`src/rtl/food_vendor_n_pkg.sv`:
```
// Shared types and price table for the food vendor.
package food_vendor_n_pkg;

  typedef enum logic [1:0] {
    ST_IDLE,
    ST_CREDIT,
    ST_VEND,
    ST_CHANGE
  } state_e;

  localparam int unsigned PRICE_LEN = 4;

  // Item prices, element i is the price of item i.
  localparam logic [PRICE_LEN-1:0][7:0] PRICE = {8'd7, 8'd5, 8'd3, 8'd2};

  // Items beyond the table reuse the last entry.
  function automatic logic [7:0] item_price(input logic [7:0] idx);
    if (idx < 8'(PRICE_LEN)) begin
      return PRICE[idx[1:0]];
    end
    return PRICE[PRICE_LEN-1];
  endfunction

endpackage

```
`src/rtl/food_vendor_n_stock_bank.sv`:
```
// Per-item stock counters with decrement on vend and saturating restock.
module stock_bank #(
  parameter int unsigned N_ITEMS    = 4,
  parameter int unsigned STOCK_W    = 3,
  parameter int unsigned INIT_STOCK = 3,
  parameter int unsigned SEL_W      = 2
) (
  input  logic               clk,
  input  logic               rst,
  input  logic               dec_en,
  input  logic [SEL_W-1:0]   dec_idx,
  input  logic               inc_en,
  input  logic [SEL_W-1:0]   inc_idx,
  input  logic [STOCK_W-1:0] inc_qty,
  output logic [N_ITEMS-1:0] avail
);

  localparam int unsigned SMAX     = (1 << STOCK_W) - 1;
  localparam int unsigned INIT_SAT = (INIT_STOCK > SMAX) ? SMAX : INIT_STOCK;
  localparam logic [STOCK_W-1:0] INIT_V = STOCK_W'(INIT_SAT);

  logic [STOCK_W-1:0] stock_q   [N_ITEMS];
  logic [STOCK_W-1:0] stock_d   [N_ITEMS];
  logic [STOCK_W-1:0] stock_dec [N_ITEMS];
  logic [STOCK_W:0]   stock_sum [N_ITEMS];
  logic [N_ITEMS-1:0] avail_q;
  logic [N_ITEMS-1:0] avail_d;

  // Next stock: decrement first, then saturating restock add; avail follows new stock.
  always_comb begin
    for (int unsigned i = 0; i < N_ITEMS; i++) begin
      stock_dec[i] = stock_q[i];
      if (dec_en && (dec_idx == SEL_W'(i)) && (stock_q[i] != '0)) begin
        stock_dec[i] = stock_q[i] - 1'b1;
      end
      stock_sum[i] = {1'b0, stock_dec[i]} + {1'b0, inc_qty};
      stock_d[i]   = stock_dec[i];
      if (inc_en && (inc_idx == SEL_W'(i))) begin
        stock_d[i] = stock_sum[i][STOCK_W] ? '1 : stock_sum[i][STOCK_W-1:0];
      end
      avail_d[i] = (stock_d[i] != '0);
    end
  end

  // Stock and availability registers.
  always_ff @(posedge clk) begin
    if (!rst) begin
      for (int unsigned i = 0; i < N_ITEMS; i++) begin
        stock_q[i] <= INIT_V;
      end
      avail_q <= (INIT_SAT != 0) ? '1 : '0;
    end else begin
      for (int unsigned i = 0; i < N_ITEMS; i++) begin
        stock_q[i] <= stock_d[i];
      end
      avail_q <= avail_d;
    end
  end

  assign avail = avail_q;

endmodule

```
`src/rtl/food_vendor_n.sv`:
```
// Coin-operated vending controller: credit, selection, dispense and change.
module food_vendor_n
  import food_vendor_n_pkg::*;
#(
  parameter int unsigned N_ITEMS    = 4,
  parameter int unsigned CREDIT_W   = 4,
  parameter int unsigned STOCK_W    = 3,
  parameter int unsigned INIT_STOCK = 3,
  localparam int unsigned SEL_W     = (N_ITEMS > 1) ? $clog2(N_ITEMS) : 1
) (
  input  logic                clk,
  input  logic                rst,
  input  logic                coin_valid,
  input  logic [CREDIT_W-1:0] coin_val,
  input  logic                sel_valid,
  input  logic [SEL_W-1:0]    sel,
  input  logic                cancel,
  input  logic                restock_valid,
  input  logic [SEL_W-1:0]    restock_item,
  input  logic [STOCK_W-1:0]  restock_qty,
  output logic                vend_valid,
  output logic [SEL_W-1:0]    vend_item,
  output logic                change_valid,
  output logic [CREDIT_W-1:0] change_amt,
  output logic [CREDIT_W-1:0] credit,
  output logic [N_ITEMS-1:0]  avail,
  output logic                coin_reject,
  output logic                err_soldout,
  output logic                err_funds
);

  localparam int unsigned AW = ((CREDIT_W > 8) ? CREDIT_W : 8) + 1;

  state_e              state_q, state_d;
  logic [CREDIT_W-1:0] credit_q, credit_d;
  logic                vend_valid_q, vend_valid_d;
  logic [SEL_W-1:0]    vend_item_q, vend_item_d;
  logic                change_valid_q, change_valid_d;
  logic [CREDIT_W-1:0] change_amt_q, change_amt_d;
  logic                coin_reject_q, coin_reject_d;
  logic                err_soldout_q, err_soldout_d;
  logic                err_funds_q, err_funds_d;

  logic                dec_en;
  logic                inc_en;
  logic                sel_oob;
  logic                sel_in_stock;
  logic [AW-1:0]       price_ext;
  logic [AW-1:0]       credit_ext;
  logic [AW-1:0]       remain_ext;
  logic [CREDIT_W:0]   coin_sum;

  stock_bank #(
    .N_ITEMS    (N_ITEMS),
    .STOCK_W    (STOCK_W),
    .INIT_STOCK (INIT_STOCK),
    .SEL_W      (SEL_W)
  ) u_stock_bank (
    .clk     (clk),
    .rst     (rst),
    .dec_en  (dec_en),
    .dec_idx (sel),
    .inc_en  (inc_en),
    .inc_idx (restock_item),
    .inc_qty (restock_qty),
    .avail   (avail)
  );

  // Selection qualification and credit arithmetic shared by the FSM.
  always_comb begin
    sel_oob      = (int'(sel) >= int'(N_ITEMS));
    sel_in_stock = !sel_oob && avail[sel];
    price_ext    = AW'(item_price(8'(sel)));
    credit_ext   = AW'(credit_q);
    remain_ext   = credit_ext - price_ext;
    coin_sum     = {1'b0, credit_q} + {1'b0, coin_val};
  end

  // FSM next state, credit and pulse outputs; cancel > select > coin.
  always_comb begin
    state_d        = state_q;
    credit_d       = credit_q;
    vend_valid_d   = 1'b0;
    vend_item_d    = vend_item_q;
    change_valid_d = 1'b0;
    change_amt_d   = '0;
    coin_reject_d  = 1'b0;
    err_soldout_d  = 1'b0;
    err_funds_d    = 1'b0;
    dec_en         = 1'b0;
    inc_en         = 1'b0;
    unique case (state_q)
      ST_IDLE, ST_CREDIT: begin
        inc_en = restock_valid && (state_q == ST_IDLE);
        if (cancel && (state_q == ST_CREDIT)) begin
          change_valid_d = 1'b1;
          change_amt_d   = credit_q;
          credit_d       = '0;
          coin_reject_d  = coin_valid;
          state_d        = ST_IDLE;
        end else if (sel_valid) begin
          coin_reject_d = coin_valid;
          if (!sel_in_stock) begin
            err_soldout_d = 1'b1;
          end else if (credit_ext < price_ext) begin
            err_funds_d = 1'b1;
          end else begin
            vend_valid_d = 1'b1;
            vend_item_d  = sel;
            dec_en       = 1'b1;
            credit_d     = CREDIT_W'(remain_ext);
            state_d      = ST_VEND;
          end
        end else if (coin_valid) begin
          if (coin_sum[CREDIT_W]) begin
            coin_reject_d = 1'b1;
          end else begin
            credit_d = coin_sum[CREDIT_W-1:0];
            state_d  = (coin_sum != '0) ? ST_CREDIT : state_q;
          end
        end
      end
      ST_VEND: begin
        // Credit already holds the remainder after the price was deducted.
        coin_reject_d = coin_valid;
        if (credit_q != '0) begin
          change_valid_d = 1'b1;
          change_amt_d   = credit_q;
          state_d        = ST_CHANGE;
        end else begin
          state_d = ST_IDLE;
        end
      end
      ST_CHANGE: begin
        coin_reject_d = coin_valid;
        credit_d      = '0;
        state_d       = ST_IDLE;
      end
      default: begin
        credit_d = '0;
        state_d  = ST_IDLE;
      end
    endcase
  end

  // State and registered outputs.
  always_ff @(posedge clk) begin
    if (!rst) begin
      state_q        <= ST_IDLE;
      credit_q       <= '0;
      vend_valid_q   <= 1'b0;
      vend_item_q    <= '0;
      change_valid_q <= 1'b0;
      change_amt_q   <= '0;
      coin_reject_q  <= 1'b0;
      err_soldout_q  <= 1'b0;
      err_funds_q    <= 1'b0;
    end else begin
      state_q        <= state_d;
      credit_q       <= credit_d;
      vend_valid_q   <= vend_valid_d;
      vend_item_q    <= vend_item_d;
      change_valid_q <= change_valid_d;
      change_amt_q   <= change_amt_d;
      coin_reject_q  <= coin_reject_d;
      err_soldout_q  <= err_soldout_d;
      err_funds_q    <= err_funds_d;
    end
  end

  assign vend_valid   = vend_valid_q;
  assign vend_item    = vend_item_q;
  assign change_valid = change_valid_q;
  assign change_amt   = change_amt_q;
  assign credit       = credit_q;
  assign coin_reject  = coin_reject_q;
  assign err_soldout  = err_soldout_q;
  assign err_funds    = err_funds_q;

endmodule

```
`config.mk`:
```
export PLATFORM = asap7
export DESIGN_NAME = food_vendor_n
export DESIGN_NICKNAME = d
export VERILOG_FILES = /design/src/rtl/food_vendor_n_pkg.sv /design/src/rtl/food_vendor_n_stock_bank.sv /design/src/rtl/food_vendor_n.sv
export SDC_FILE = /design/constraint.sdc
export NUM_CORES = 1
export LEC_CHECK = 0
export ABC_CLOCK_PERIOD_IN_PS = 330
export BUFFER_PORTS_ARGS = -buffer_cell BUFx2_ASAP7_75t_R
export CAP_MARGIN = 20
export CORE_UTILIZATION = 32
export CORNER = BC
export CTS_CLUSTER_SIZE = 14
export DETAILED_ROUTE_END_ITERATION = 10
export GPL_TIMING_DRIVEN = 0
export PLACE_DENSITY_LB_ADDON = 0.05
export SYNTH_ARGS = -nofsm -noshare
export SYNTH_HDL_FRONTEND = slang
export SYNTH_SLANG_ARGS = --single-unit
```
`constraint.sdc`:
```
# times in ps, capacitances in fF
create_clock -name clk -period 330 [get_ports clk]
set_input_delay 66 -clock clk [delete_from_list [all_inputs] [get_ports clk]]
set_output_delay 66 -clock clk [all_outputs]
set_load 0.5 [all_outputs]
```
==> impl.org, run 1 <==
** Floorplanning
- The total area inside the core boundary comes to 125 um^2.
- Die boundary height :: 13.4 um
- Row generation in the floorplan step produced 41 rows.
- The initial utilization of the core area, before any placement, comes to 0.330.
- In this run the count of I/O pins placed on the die edge is 36.
- Die Footprint :: 178 um^2
- Die width :: between 10 and 15 um

** Cells and area
- After routing the design area is 48.1 um^2.
- In the final layout, the share of cells above drive strength 1 is 0.355.
- Antenna Cells :: 0
- Fill cells in the final layout number ~640.
- Final net count :: 412
- Post-synthesis to final-layout area growth :: 16.5%

** Pwr
- Power per Cell Area :: approximately 15000 nW/um^2
- Total leakage power :: 31.3 nW
- The worst-case IR drop observed on VDD is 6.37 mV.

** Setup path
- Data arrives at the worst endpoint at 346 ps.
- The endpoint identified for the worst register-to-register timing path is u_stock_bank.avail[1].
- Broken down by cell family, the worst path's largest delay share belongs to simple AND/OR/NAND/NOR gates.
- The critical path is of the in -> reg type.
- Largest incremental delay on the critical path :: 34 ps
- Worst-path cell chain :: BUFx2, BUFx12f, NOR2x2, NOR2x1, FAx1, OA31x2, OA21x2, BUFx6f, AND4x2, NOR2x2, AND3x1, OR4x1, NAND3x1
- Critical path fanouts, max :: 10
- Kind of capture point of the worst setup path :: flop
- R2R cell count :: 11
- The cell that appears most often on the critical path is NOR2x2_ASAP7_75t_R.
- The worst register-to-register path begins at credit[0].
- The setup check on the worst reg-to-reg path leaves a slack of roughly 18 ps.
- The worst setup path is launched from an input port.
- Among all stages on the critical path, the largest delay is contributed by AND4x2_ASAP7_75t_R.
- Together, buffers and inverters on the worst path number 3.
- For the worst setup path, the data required time is 363 ps.

** Timing
- Setup violations remaining at the end of the flow were counted as 0.
- Counting I/O delays and the setup requirement, the final critical path takes roughly 310 ps.
- In this run the tightest slew margin relative to its limit is 0.778.
- For this run, the top clock speed supported by timing is 3.19 GHz.
- Number of slew-limit violations in the final report :: 0
- Final setup margin :: between 15 and 20 ps
- The clock arrives with 2.30 ps of skew.
- Part of the cycle the worst path needs :: 0.949
- Transition time at the pin with the least slew margin :: 71.2 ps
- Unrepaired setup endpoints after global routing :: false
- The final hold violation count came to 0.

** Clock tree
- The H-tree generated during clock tree synthesis spans 2 levels.
- Cell at the root of the clock tree :: BUFx4_ASAP7_75t_R
- Clock latency on the worst-skew pair :: 43 ps
- TritonCTS built the clock tree.
- Total clock buffers created by CTS :: 5
- Maximum buffer depth of the clock tree :: 2
- After clock tree synthesis, the clock-pin slew on the worst setup and hold paths is around 17 ps.
- Count of clock tree sinks :: 33

** Synth
- The largest total area in the synthesized netlist belongs to DFFHQNx1_ASAP7_75t_R.
- Synth Net Count :: 373
- For this run, the number of Yosys warnings is 1.
- Of the total synthesized cell area, the portion taken by XOR and XNOR cells is 0.0350.
- By area, the combinational part of the netlist is dominated by simple AND/OR/NAND/NOR gates.
- After technology mapping, the gate count stands at 351.
- Area share of the largest cell type after synthesis :: 0.233
- Cells taking the most area after synthesis :: DFFHQNx1_ASAP7_75t_R, NAND2x1_ASAP7_75t_R, AND3x1_ASAP7_75t_R
- The mapped netlist covers 41.3 um^2.
- Synthesized area per cell :: 0.118 um^2
- Share of synthesized cell area in full adder, half adder and majority cells :: 0.0406
- Fraction of the mapped netlist area in compound gates :: 0.256
- Post-synthesis sequential area ratio :: 0.233
- Netlist cell types :: 37
- Yosys reg bits :: 33
- Of the total synthesized cell area, the portion taken by AND, OR, NAND and NOR gates is 0.341.

** Outcome
- Status :: complete, no violations

** Detailed routing
- The detailed router placed 3194 vias in this run.
- The first detailed-routing pass took 3 iterations.
- In the routed design, unresolved DRC markers number 0.
- Detailed-route vias per instance :: 6.75
- Count of antenna-violating nets left after detailed routing :: 0
- For this block, the routed nets add up to 958 um of wire.
- Dividing the detail-routed wire length by the instance count gives 2.03 um.
- In this run, the number of DRC markers left after iteration 0 of detailed routing was 36.

** Min path
- Startpoint of the worst hold path :: coin_valid
- Min-delay worst type :: in -> reg
- For hold timing, the worst endpoint is coin_reject.
- Counting instances, the worst hold path has a depth of 2.

** Global route
- Gr usage total :: 0.0678
- The first global-routing pass estimated 1510 um of wire.
- The number of global-route vias before repair came to 3022.
- Entering global routing, the biggest net connects 12 pins.
- After global routing the overflow that remains totals 0.

** Place
- Final weighted congestion in routability-driven placement :: 0.523
- Summing all placed instances gives a cell area of 46.6 um^2.
- Port buffering added 31 buffers.
- Timing analysis after detailed placement gives a worst setup slack of -41.7 ps.
- Once detailed placement completed, the half-perimeter wirelength came to 744 um.

** Job
- The tool flagged a number of max-cap violations equal to 0.
==> synth_stat cells <==
master,count
AND2x2_ASAP7_75t_R,12
AND3x1_ASAP7_75t_R,26
AND4x1_ASAP7_75t_R,13
AND5x1_ASAP7_75t_R,5
AO21x1_ASAP7_75t_R,18
AO22x1_ASAP7_75t_R,1
AO31x2_ASAP7_75t_R,3
AO32x1_ASAP7_75t_R,2
AOI211x1_ASAP7_75t_R,8
AOI21x1_ASAP7_75t_R,6
AOI22x1_ASAP7_75t_R,2
BUFx12f_ASAP7_75t_R,1
BUFx2_ASAP7_75t_R,13
BUFx3_ASAP7_75t_R,1
BUFx4f_ASAP7_75t_R,1
BUFx6f_ASAP7_75t_R,3
DFFHQNx1_ASAP7_75t_R,33
FAx1_ASAP7_75t_R,5
INVx1_ASAP7_75t_R,47
MAJx2_ASAP7_75t_R,5
NAND2x1_ASAP7_75t_R,36
NAND3x1_ASAP7_75t_R,4
NOR2x1_ASAP7_75t_R,19
NOR3x1_ASAP7_75t_R,5
OA211x2_ASAP7_75t_R,13
OA21x2_ASAP7_75t_R,17
OA221x2_ASAP7_75t_R,1
OA22x2_ASAP7_75t_R,2
OA31x2_ASAP7_75t_R,3
OAI21x1_ASAP7_75t_R,7
OAI22x1_ASAP7_75t_R,2
OR2x2_ASAP7_75t_R,10
OR3x1_ASAP7_75t_R,11
OR4x1_ASAP7_75t_R,6
OR5x1_ASAP7_75t_R,1
XNOR2x2_ASAP7_75t_R,4
XOR2x2_ASAP7_75t_R,5
==> registers in the layout (all words and copies together), names as in the netlist <==
register / flops
coin_reject: 1
credit: 4
err_funds: 1
state_q: 2
change_amt: 4
u_stock_bank.avail: 4
vend_item: 2
err_soldout: 1
u_stock_bank.stock_q: 12
vend_valid: 1
change_valid: 1
==> metrics by stage <==
stage          total power [mW]  TNS [ps]  utilization  cells  hold slack [ps]
6_report                  0.744         0        0.385    473             47.3
5_1_grt                   0.771         0        0.385    473             44.9
4_1_cts                   0.748         0        0.384    472             45.8
3_5_place_dp              0.571      -542        0.373    464             53.4
3_3_place_gp              0.573      -543        0.373    464             53.6
2_1_floorplan             0.520         0            -    351             50.6
==> cells in the final DEF, fill, tap and decap left out, types with 2 or more instances in the layout <==
cell                  netlist  routed
BUFx6f_ASAP7_75t_R          3       4
AO32x1_ASAP7_75t_R          2       2
FAx1_ASAP7_75t_R            5       5
OA21x2_ASAP7_75t_R         17      17
AND3x1_ASAP7_75t_R         26      26
BUFx2_ASAP7_75t_R          13      42
OR4x1_ASAP7_75t_R           6       6
OA22x2_ASAP7_75t_R          2       2
OAI21x1_ASAP7_75t_R         7       7
AO21x1_ASAP7_75t_R         18      18
OA31x2_ASAP7_75t_R          3       3
AO31x2_ASAP7_75t_R          3       3
DFFHQNx1_ASAP7_75t_R       33      33
NOR2x1_ASAP7_75t_R         19      17
MAJx2_ASAP7_75t_R           5       5
AND2x2_ASAP7_75t_R         12      11
AND4x1_ASAP7_75t_R         13      12
NAND3x1_ASAP7_75t_R         4       4
BUFx12f_ASAP7_75t_R         1       3
INVx1_ASAP7_75t_R          47      45
NAND2x1_ASAP7_75t_R        36      36
BUFx12_ASAP7_75t_R          0       2
OA211x2_ASAP7_75t_R        13      13
OR3x1_ASAP7_75t_R          11      11
BUFx3_ASAP7_75t_R           1       2
XOR2x2_ASAP7_75t_R          5       5
XNOR2x2_ASAP7_75t_R         4       4
OAI22x1_ASAP7_75t_R         2       2
BUFx4_ASAP7_75t_R           0       5
NOR3x1_ASAP7_75t_R          5       5
NOR2x2_ASAP7_75t_R          0       2
AND5x1_ASAP7_75t_R          5       5
OR2x2_ASAP7_75t_R          10      10
AOI211x1_ASAP7_75t_R        8       8
AOI21x1_ASAP7_75t_R         6       6
AOI22x1_ASAP7_75t_R         2       2
==> area by class of cell <==
type                    instances  area [um^2]  share of cell area
plain buffers                  19         2.26              0.0470
flip-flops and latches         33         9.62               0.200
clock buffers                   8         1.41              0.0294
well taps                      82         2.39              0.0497
multi-input cells             252         27.9               0.581
inverters                      47         2.10              0.0437
repair buffers                 32         2.35              0.0488
==> worst max-delay path by stage <==
stage	from	endpoint	slack [ps]	cells after the start
final	sel[1]	u_stock_bank.avail[1]	17	13
after global placement	sel[1]	u_stock_bank.avail[3]	-42	14
after detailed placement	sel[1]	u_stock_bank.avail[3]	-42	14
after CTS	credit[0]	u_stock_bank.avail[1]	7	11
after floorplan	sel[0]	u_stock_bank.avail[3]	0.5	13
after global routing	credit[0]	u_stock_bank.avail[1]	5	11
==> where the power goes <==
group          internal, mW  switching (mW)
logic                 0.166           0.184
clock network         0.117          0.0609
registers             0.190          0.0257
total                 0.474           0.270
==> routing by layer <==
metal,GRT usage,up-vias,wire length [um]
M4,0.0190,36,47
M6,0,0,0
M1,-,1286,-
M5,0.0213,0,36
M7,0,-,0
M2,0.163,1747,435
M3,0.128,125,439
==> repair_timing <==
| action | CTS | global route |
|---|---|---|
| gates resized for setup | 0 | 0 |
| setup buffers | 0 | 1 |
| endpoints found under the setup margin | 0 | 3 |
| hold endpoints to repair | 0 | 0 |
| hold buffers | 0 | 0 |
==> kinds of logic (layout without fill, tap and decap cells) <==
kind of cell	Yosys count	count (layout)
DFF	33	33
adders and majority gates	10	10
buffers and inverters	66	106
xor gates and xnor gates	9	9
AOI/OAI and AO/OA	85	85
and+or+nand+nor	148	148
No activity file was read; power rests on OpenSTA's default activity.
==> inputs of run 2 (changes only) <==
--- a/config.mk
+++ b/config.mk
@@ -8,8 +8,10 @@
 export ABC_CLOCK_PERIOD_IN_PS = 330
 export BUFFER_PORTS_ARGS = -buffer_cell BUFx2_ASAP7_75t_R
 export CAP_MARGIN = 20
+export CORE_ASPECT_RATIO = 0.8
 export CORE_UTILIZATION = 32
 export CORNER = BC
+export CTS_CLUSTER_DIAMETER = 5
 export CTS_CLUSTER_SIZE = 14
 export DETAILED_ROUTE_END_ITERATION = 10
 export GPL_TIMING_DRIVEN = 0
==> impl.org, run 2 (same netlist as run 1, synthesis figures left out) <==
** Setup path
- Type of the worst setup path :: reg -> reg
- STA classifies the critical path endpoint as a flop.
- Largest incremental delay on the critical path :: 49 ps (+15 ps)
- Crit path required time :: 362 ps (about the same)
- The endpoint identified for the worst register-to-register timing path is u_stock_bank.avail[1].
- STA classifies the critical path startpoint as a flop.
- R2R cell count :: 11 (unchanged)
- The data arrival time of the worst path came to 346 ps (about the same).
- The biggest fanout along the worst timing path is 10 (unchanged).
- Slowest CP cell :: DFFHQNx1_ASAP7_75t_R
- In this run the critical register-to-register path is launched from credit[0].
- The reg2reg setup slack is 16 ps (-2 ps).
- Traced cell by cell, the critical path runs through INVx1, NOR2x1, FAx1, OA31x2, OA21x2, BUFx6f, AND4x2, NOR2x2, AND3x1, OR4x1, NAND3x1.

** Timing
- Setup repair after global routing left no endpoint under its margin.
- The worst clock skew is 2.55 ps (+0.247 ps).
- The fmax was 3.19 GHz (-0.16%).
- The number of failing setup endpoints in the final timing report is 0 (unchanged).
- Worst slew slack as a fraction of its limit :: 0.780 (+0.00249)
- The transition time of the tightest slew-check pin was 70.4 ps (-0.798 ps).
- Endpoints failing hold :: 0 (unchanged)
- The sum of negative setup slack was 0 ps (unchanged).
- Post-route minimum period :: 314 ps (+0.506 ps)
- Part of the cycle the worst path needs :: 0.951 (+0.00153)
- The final number of max-transition violations came to 0 (unchanged).

** Detailed routing
- Routed wire per std cell :: 2.07 um (+2.0%)
- M4 routed WL :: 43 um (-8.5%)
- The number of remaining DRC errors is 0 (unchanged).
- The DRC violation total after the first TritonRoute iteration came to 70 (+94%).
- The average via count per standard cell is 6.87 (+1.7%).
- The routed wire length on M3 is 417 um (-5.0%).
- The routed length on M2 was 472 um (+8.5%).
- The routed via count was 3193 (-0.031%).
- The first-pass iteration count of the detailed router was 3 (unchanged).
- Final routed wirelength across all metal layers :: 961 um (+0.31%)
- Count of antenna-violating nets left after detailed routing :: 0 (unchanged)

** Floorplanning
- Area of the core :: 126 um^2 (+1.0%)
- Die Footprint :: 179 um^2 (+0.16%)
- Die width :: 14.7 um (+10%)
- The count of pins on the block boundary is 36 (unchanged).
- The total number of placement rows was 37 (-9.8%).
- The starting utilization of the core area is 0.327 (-0.00340).
- Die boundary height :: 12.2 um (-9.0%)

** Global route
- The M4 global-route usage was 0.0182 (-0.000834).
- The total global routing track utilization is 0.0667 (-0.00110).
- The global-route wire length before repair was 1500 um (-0.53%).
- Global route hottest layer :: M2
- Fraction of M3 tracks used by global routing :: 0.115 (-0.0129)
- The aggregate global routing overflow is 0 (unchanged).
- The largest net degree at the start of global routing is 11 (-1).
- The number of global-route vias before repair is 2924 (-3.2%).
- M2 routing resource usage after global routing :: 0.178 (+0.0151)

** Clock tree
- TritonCTS built the clock tree.
- Cell at the root of the clock tree :: BUFx4_ASAP7_75t_R
- The number of H-tree branching levels was 2 (unchanged).
- Total clock buffers created by CTS :: 5 (unchanged)
- The clock transition at the register clock pins on the worst setup and hold paths after CTS came to 17 ps (about the same).
- The worst-skew pair later-pin latency is 42 ps (about the same).
- Number of gates resized after cts :: 0 (unchanged)
- Count of clock tree sinks :: 33 (unchanged)
- The maximum buffer depth of the clock tree came to 2 (unchanged).

** Cells and area
- The final non-filler cell area is 47.5 um^2 (-1.2%).
- From synthesis to final layout, the design area changed by 15.0%.
- The number of flip-flops in the largest register was 12 (unchanged).
- Cell Count, Final, Fillers Out :: 465 (-1.7%)
- Most common library cell in the layout ignoring fill and taps :: INVx1_ASAP7_75t_R
- The share of layout cells above drive strength 1 came to 0.355 (unchanged).
- Leaving out fill and tap cells, the most frequent cells in the layout are INVx1_ASAP7_75t_R, BUFx2_ASAP7_75t_R, NAND2x1_ASAP7_75t_R, DFFHQNx1_ASAP7_75t_R, AND3x1_ASAP7_75t_R.
- The diode insertion count for antenna repair came to 0 (unchanged).
- u_stock_bank.stock_q holds more flip-flops than any other register.
- Final net count :: 412 (unchanged)
- The number of fillers in the final layout was 637 (-0.31%).

** Min path
- End point of the most critical hold path :: coin_reject
- The worst hold path depth came to 2 (unchanged).
- The worst hold path begins at coin_valid.
- Min-delay worst type :: in -> reg

** Place
- DP Wirelength :: 748 um (+0.54%)
- The routability congestion estimate from global placement came to 0.530 (+1.5%).
- Port-buffer cells :: 31 (unchanged)
- The total cell area at the placement stage is 46.3 um^2 (-0.50%).
- The placed instance count came to 456 (-1.7%).

** Pwr
- Maximum VDD drop :: 2.53 mV (-60%)
- The leakage power of the design came to 30.9 nW (-1.3%).
- Power per Cell Area :: 14800 nW/um^2 (-4.3%)

** Job
- The reported max-cap violation count came to 0 (unchanged).

** Outcome
- The flow ran to the end, and the final reports show no timing, DRC or antenna violations.
-- run 2: critical path: cells and delay by family (launching register included) --
family	cells	cell delay [ps]
AOI/OAI and AO/OA	2	56
and+or+nand+nor	6	127
adders and majority gates	1	25
DFF	1	49
buffers and inverters	2	42
-- run 2: final cells by class --
| cell class | instances | area [um^2] | share of cell area |
|---|---|---|---|
| inverters | 47 | 2.10 | 0.0442 |
| flip-flops and latches | 33 | 9.62 | 0.203 |
| repair buffers | 32 | 2.35 | 0.0494 |
| clock buffers | 8 | 1.05 | 0.0221 |
| plain buffers | 19 | 2.26 | 0.0476 |
| multi-input cells | 252 | 27.9 | 0.588 |
| well taps | 74 | 2.16 | 0.0455 |
-- run 2: per-layer routing --
layer,part of all wire,up-vias
M3,0.43,119
M7,0,-
M6,0,0
M1,-,1286
M4,0.045,29
M5,0.029,0
M2,0.49,1759
-- run 2: how the worst max path moves through the flow --
stage,depth (start not counted),end,startpoint
floorplan,13,u_stock_bank.avail[3],sel[0]
detailed placement,14,u_stock_bank.avail[3],sel[1]
CTS,11,u_stock_bank.avail[1],credit[0]
finish,11,u_stock_bank.avail[1],credit[0]
global placement,14,u_stock_bank.avail[3],sel[1]
global route,11,u_stock_bank.avail[1],credit[0]
-- run 2: power by group --
group | leakage (nW) | internal (mW) | total [mW] | switching (mW)
clock | 0.881 | 0.0807 | 0.137 | 0.0560
combinational | 25.1 | 0.166 | 0.350 | 0.184
sequential | 4.95 | 0.190 | 0.216 | 0.0256
total | 30.9 | 0.437 | 0.703 | 0.266
-- run 2: stage by stage --
step | power (mW) | util | worst slack, ps | hold WS (ps)
floorplan | 0.520 | - | 0.528 | 50.6
global placement | 0.574 | 0.367 | -43.0 | 51.6
detailed placement | 0.572 | 0.367 | -41.1 | 51.7
CTS | 0.705 | 0.375 | 5.24 | 46.7
global route | 0.730 | 0.376 | 4.52 | 45.4
finish | 0.703 | 0.376 | 16.3 | 47.7
-- run 2: timing repair --
item	in CTS	in global routing
hold buffers	0	0
setup buffers	0	1
endpoints found under the setup margin	0	5
endpoints found under the hold margin	0	0
==> inputs of run 3 (changes only) <==
--- a/config.mk
+++ b/config.mk
@@ -5,11 +5,11 @@
 export SDC_FILE = /design/constraint.sdc
 export NUM_CORES = 1
 export LEC_CHECK = 0
-export ABC_CLOCK_PERIOD_IN_PS = 330
+export ABC_CLOCK_PERIOD_IN_PS = 380
 export BUFFER_PORTS_ARGS = -buffer_cell BUFx2_ASAP7_75t_R
 export CAP_MARGIN = 20
 export CORE_ASPECT_RATIO = 0.8
-export CORE_UTILIZATION = 32
+export CORE_UTILIZATION = 64
 export CORNER = BC
 export CTS_CLUSTER_DIAMETER = 5
 export CTS_CLUSTER_SIZE = 14
==> constraint.sdc (replaced) <==
# times in ps, capacitances in fF
create_clock -name clk -period 380 [get_ports clk]
set_input_delay 76 -clock clk [delete_from_list [all_inputs] [get_ports clk]]
set_output_delay 76 -clock clk [all_outputs]
set_load 0.5 [all_outputs]
==> impl.org, run 3 (same netlist as run 1, synthesis figures left out) <==
** Setup path
- The biggest fanout along the worst timing path is 10 (unchanged).
- Worst path arrival time :: 398 ps (+52 ps)
- The number of cells on the worst reg-to-reg path was 11 (unchanged).
- Largest incremental delay on the critical path :: 38 ps (-11 ps)
- By startpoint and endpoint, the worst setup path is classified as in -> reg.
- Worst-path cell chain :: BUFx2, INVx1, AND2x2, INVx1, FAx1, OA31x2, OA21x2, BUFx2, AND4x1, NOR2x1, AND3x1, OR4x1, NAND3x1
- Kind of capture point of the worst setup path :: flop
- The worst setup path is launched from an input port.
- Among all stages on the critical path, the largest delay is contributed by AND4x1_ASAP7_75t_R.
- The data required time of the critical path is 409 ps (+47 ps).

** Place
- The count of buffers inserted at the top-level ports was 31 (unchanged).
- The routability congestion estimate from global placement was 0.560 (+5.6%).
- The estimated wirelength of the detail-placed design was 643 um (-14%).
- The total cell area at the placement stage came to 45.1 um^2 (-2.8%).

** Timing
- The final hold slack is 54.9 ps (+7.20 ps).
- Of the available clock period, the critical path in the final layout requires 0.972.
- The worst path in the final design needs a cycle of about 370 ps, including I/O delays and setup.
- Setup repair after global routing left no endpoint under its margin.
- The number of failing setup endpoints in the final timing report is 0 (unchanged).
- The final hold violation count was 0 (unchanged).
- Worst slew slack as a fraction of its limit :: 0.774 (-0.00567)
- The transition time of the tightest slew-check pin is 72.2 ps (+1.81 ps).
- Worst Skew :: 3.69 ps (+1.14 ps)
- Setup TNS :: 0 ps (unchanged)
- Number of slew-limit violations in the final report :: 0 (unchanged)
- Peak Freq :: 2.71 GHz

** Detailed routing
- Detailed-route vias per instance :: 7.39 (+7.7%)
- Count of antenna-violating nets left after detailed routing :: 0 (unchanged)
- M4 routed WL :: 92 um (+110%)
- The number of remaining DRC errors was 0 (unchanged).
- The routed wire length per instance came to 1.89 um (-8.4%).
- Initial DRT Pass Iterations :: 4 (+1)
- The routed via count came to 3268 (+2.3%).
- M3 Wirelength :: 374 um (-10%)
- The routed length on M2 was 345 um (-27%).
- Final routed wirelength across all metal layers :: 837 um (-13%)
- Drt first-iter violations :: 70 (unchanged)

** Cells and area
- Most common library cell in the layout ignoring fill and taps :: BUFx2_ASAP7_75t_R
- Highest-count cells in the layout ignoring fill and taps :: BUFx2_ASAP7_75t_R, INVx1_ASAP7_75t_R, NAND2x1_ASAP7_75t_R, DFFHQNx1_ASAP7_75t_R, AND3x1_ASAP7_75t_R
- The final non-filler cell area came to 46.4 um^2 (-2.3%).
- The diode insertion count for antenna repair is 0 (unchanged).
- Max reg flops :: 12 (unchanged)
- The post-layout net count came to 411 (-0.24%).
- Post-synthesis to final-layout area growth :: 12.4%
- Share of cells above drive strength 1 :: 0.344 (-0.0119)
- Register with the most flip-flops :: u_stock_bank.stock_q

** Global route
- The global-route wire length before repair is 1350 um (-10%).
- The number of global-route vias before repair is 2908 (-0.55%).
- The aggregate global routing overflow was 0 (unchanged).
- The total global routing track utilization is 0.102 (+0.0354).
- The largest net degree at the start of global routing was 12 (+1).

** Floorplanning
- The overall die width is 11.0 um (-25%).
- Standard-cell rows :: 26 (-30%)
- The die outline area was 101 um^2 (-44%).
- The height of the die came to 9.18 um (-24%).
- Area of the core :: 62.5 um^2 (-50%)
- Top-Level Pins :: 36 (unchanged)
- Effective utilization at floorplan :: 0.660 (+0.333)

** Min path
- Worst Hold Path Cells :: 2 (unchanged)
- The tightest min-delay check is of the reg -> reg type.

** Clock tree
- The post-CTS resize count is 0 (unchanged).
- Deepest level of the CTS H-tree :: 2 (unchanged)
- Count of clock tree sinks :: 33 (unchanged)
- The post-CTS setup buffer count came to 0 (unchanged).
- The maximum buffer depth of the clock tree is 2 (unchanged).
- TritonCTS clock tree :: built
- The number of hold-repair buffers added at the cts stage came to 0 (unchanged).
- The number of buffers created by CTS was 5 (unchanged).
- The clock transition at the register clock pins on the worst setup and hold paths after CTS is 26 ps (+8 ps).
- Clock latency on the worst-skew pair :: 40 ps (-3 ps)
- Cell at the root of the clock tree :: BUFx2_ASAP7_75t_R

** Pwr
- Total leakage power :: 30.4 nW (-1.8%)
- The worst supply voltage drop on vdd is 3.19 mV (+26%).
- The ratio of total power to cell area was 13500 nW/um^2 (-9.2%).

** Job
- Max_cap viols :: 0 (unchanged)

** Outcome
- Status :: complete, no violations
## run 3: changes by cell type in the layout (fill, tap and decap cells not counted), sizes merged
cell and change:
BUF -1
## run 3: final timing paths
kind	start	to	slack, ps
hold / removal	vend_item[0]	vend_item[0]	55
setup reg to reg	credit[0]	u_stock_bank.avail[1]	35
hold reg to reg	vend_item[0]	vend_item[0]	55
setup / recovery	sel[0]	u_stock_bank.avail[1]	11
## run 3: power breakdown
group          switching [mW]  internal, mW
Clock                  0.0499        0.0881
Sequential             0.0225         0.165
Combinational           0.159         0.139
Total                   0.232         0.392
## run 3: critical path: cells and delay by family
| kind | cells | cell delay, ps |
|---|---|---|
| AND/OR/NAND/NOR | 6 | 149 |
| buffers and inverters | 4 | 80 |
| AO/OA/AOI/OAI | 2 | 57 |
| adder cells (fa/ha/maj) | 1 | 29 |
## run 3: layout make-up
cell class | instances | area, um^2
plain buffers | 19 | 1.85
fillers | 360 | 16.2
clock buffers | 8 | 1.27
well taps | 52 | 1.52
repair buffers | 31 | 2.26
flip-flops and latches | 33 | 9.62
inverters | 47 | 2.06
multi-input cells | 252 | 27.8
## run 3: stage by stage
stage	total power [mW]	instances	worst slack (ps)	util
CTS	0.621	442	8.54	0.741
global placement	0.486	434	-29.4	0.720
floorplan	0.447	351	0.861	-
finish	0.624	442	10.8	0.741
global route	0.640	442	3.59	0.741
detailed placement	0.488	434	-31.8	0.720
## run 3: layer usage
metal	global-route usage	part of all wire	up-vias
M5	0.0238	0.029	0
M6	0	0	0
M4	0.0270	0.11	32
M3	0.188	0.45	224
M7	0	0	-
M2	0.258	0.41	1728
M1	-	-	1284
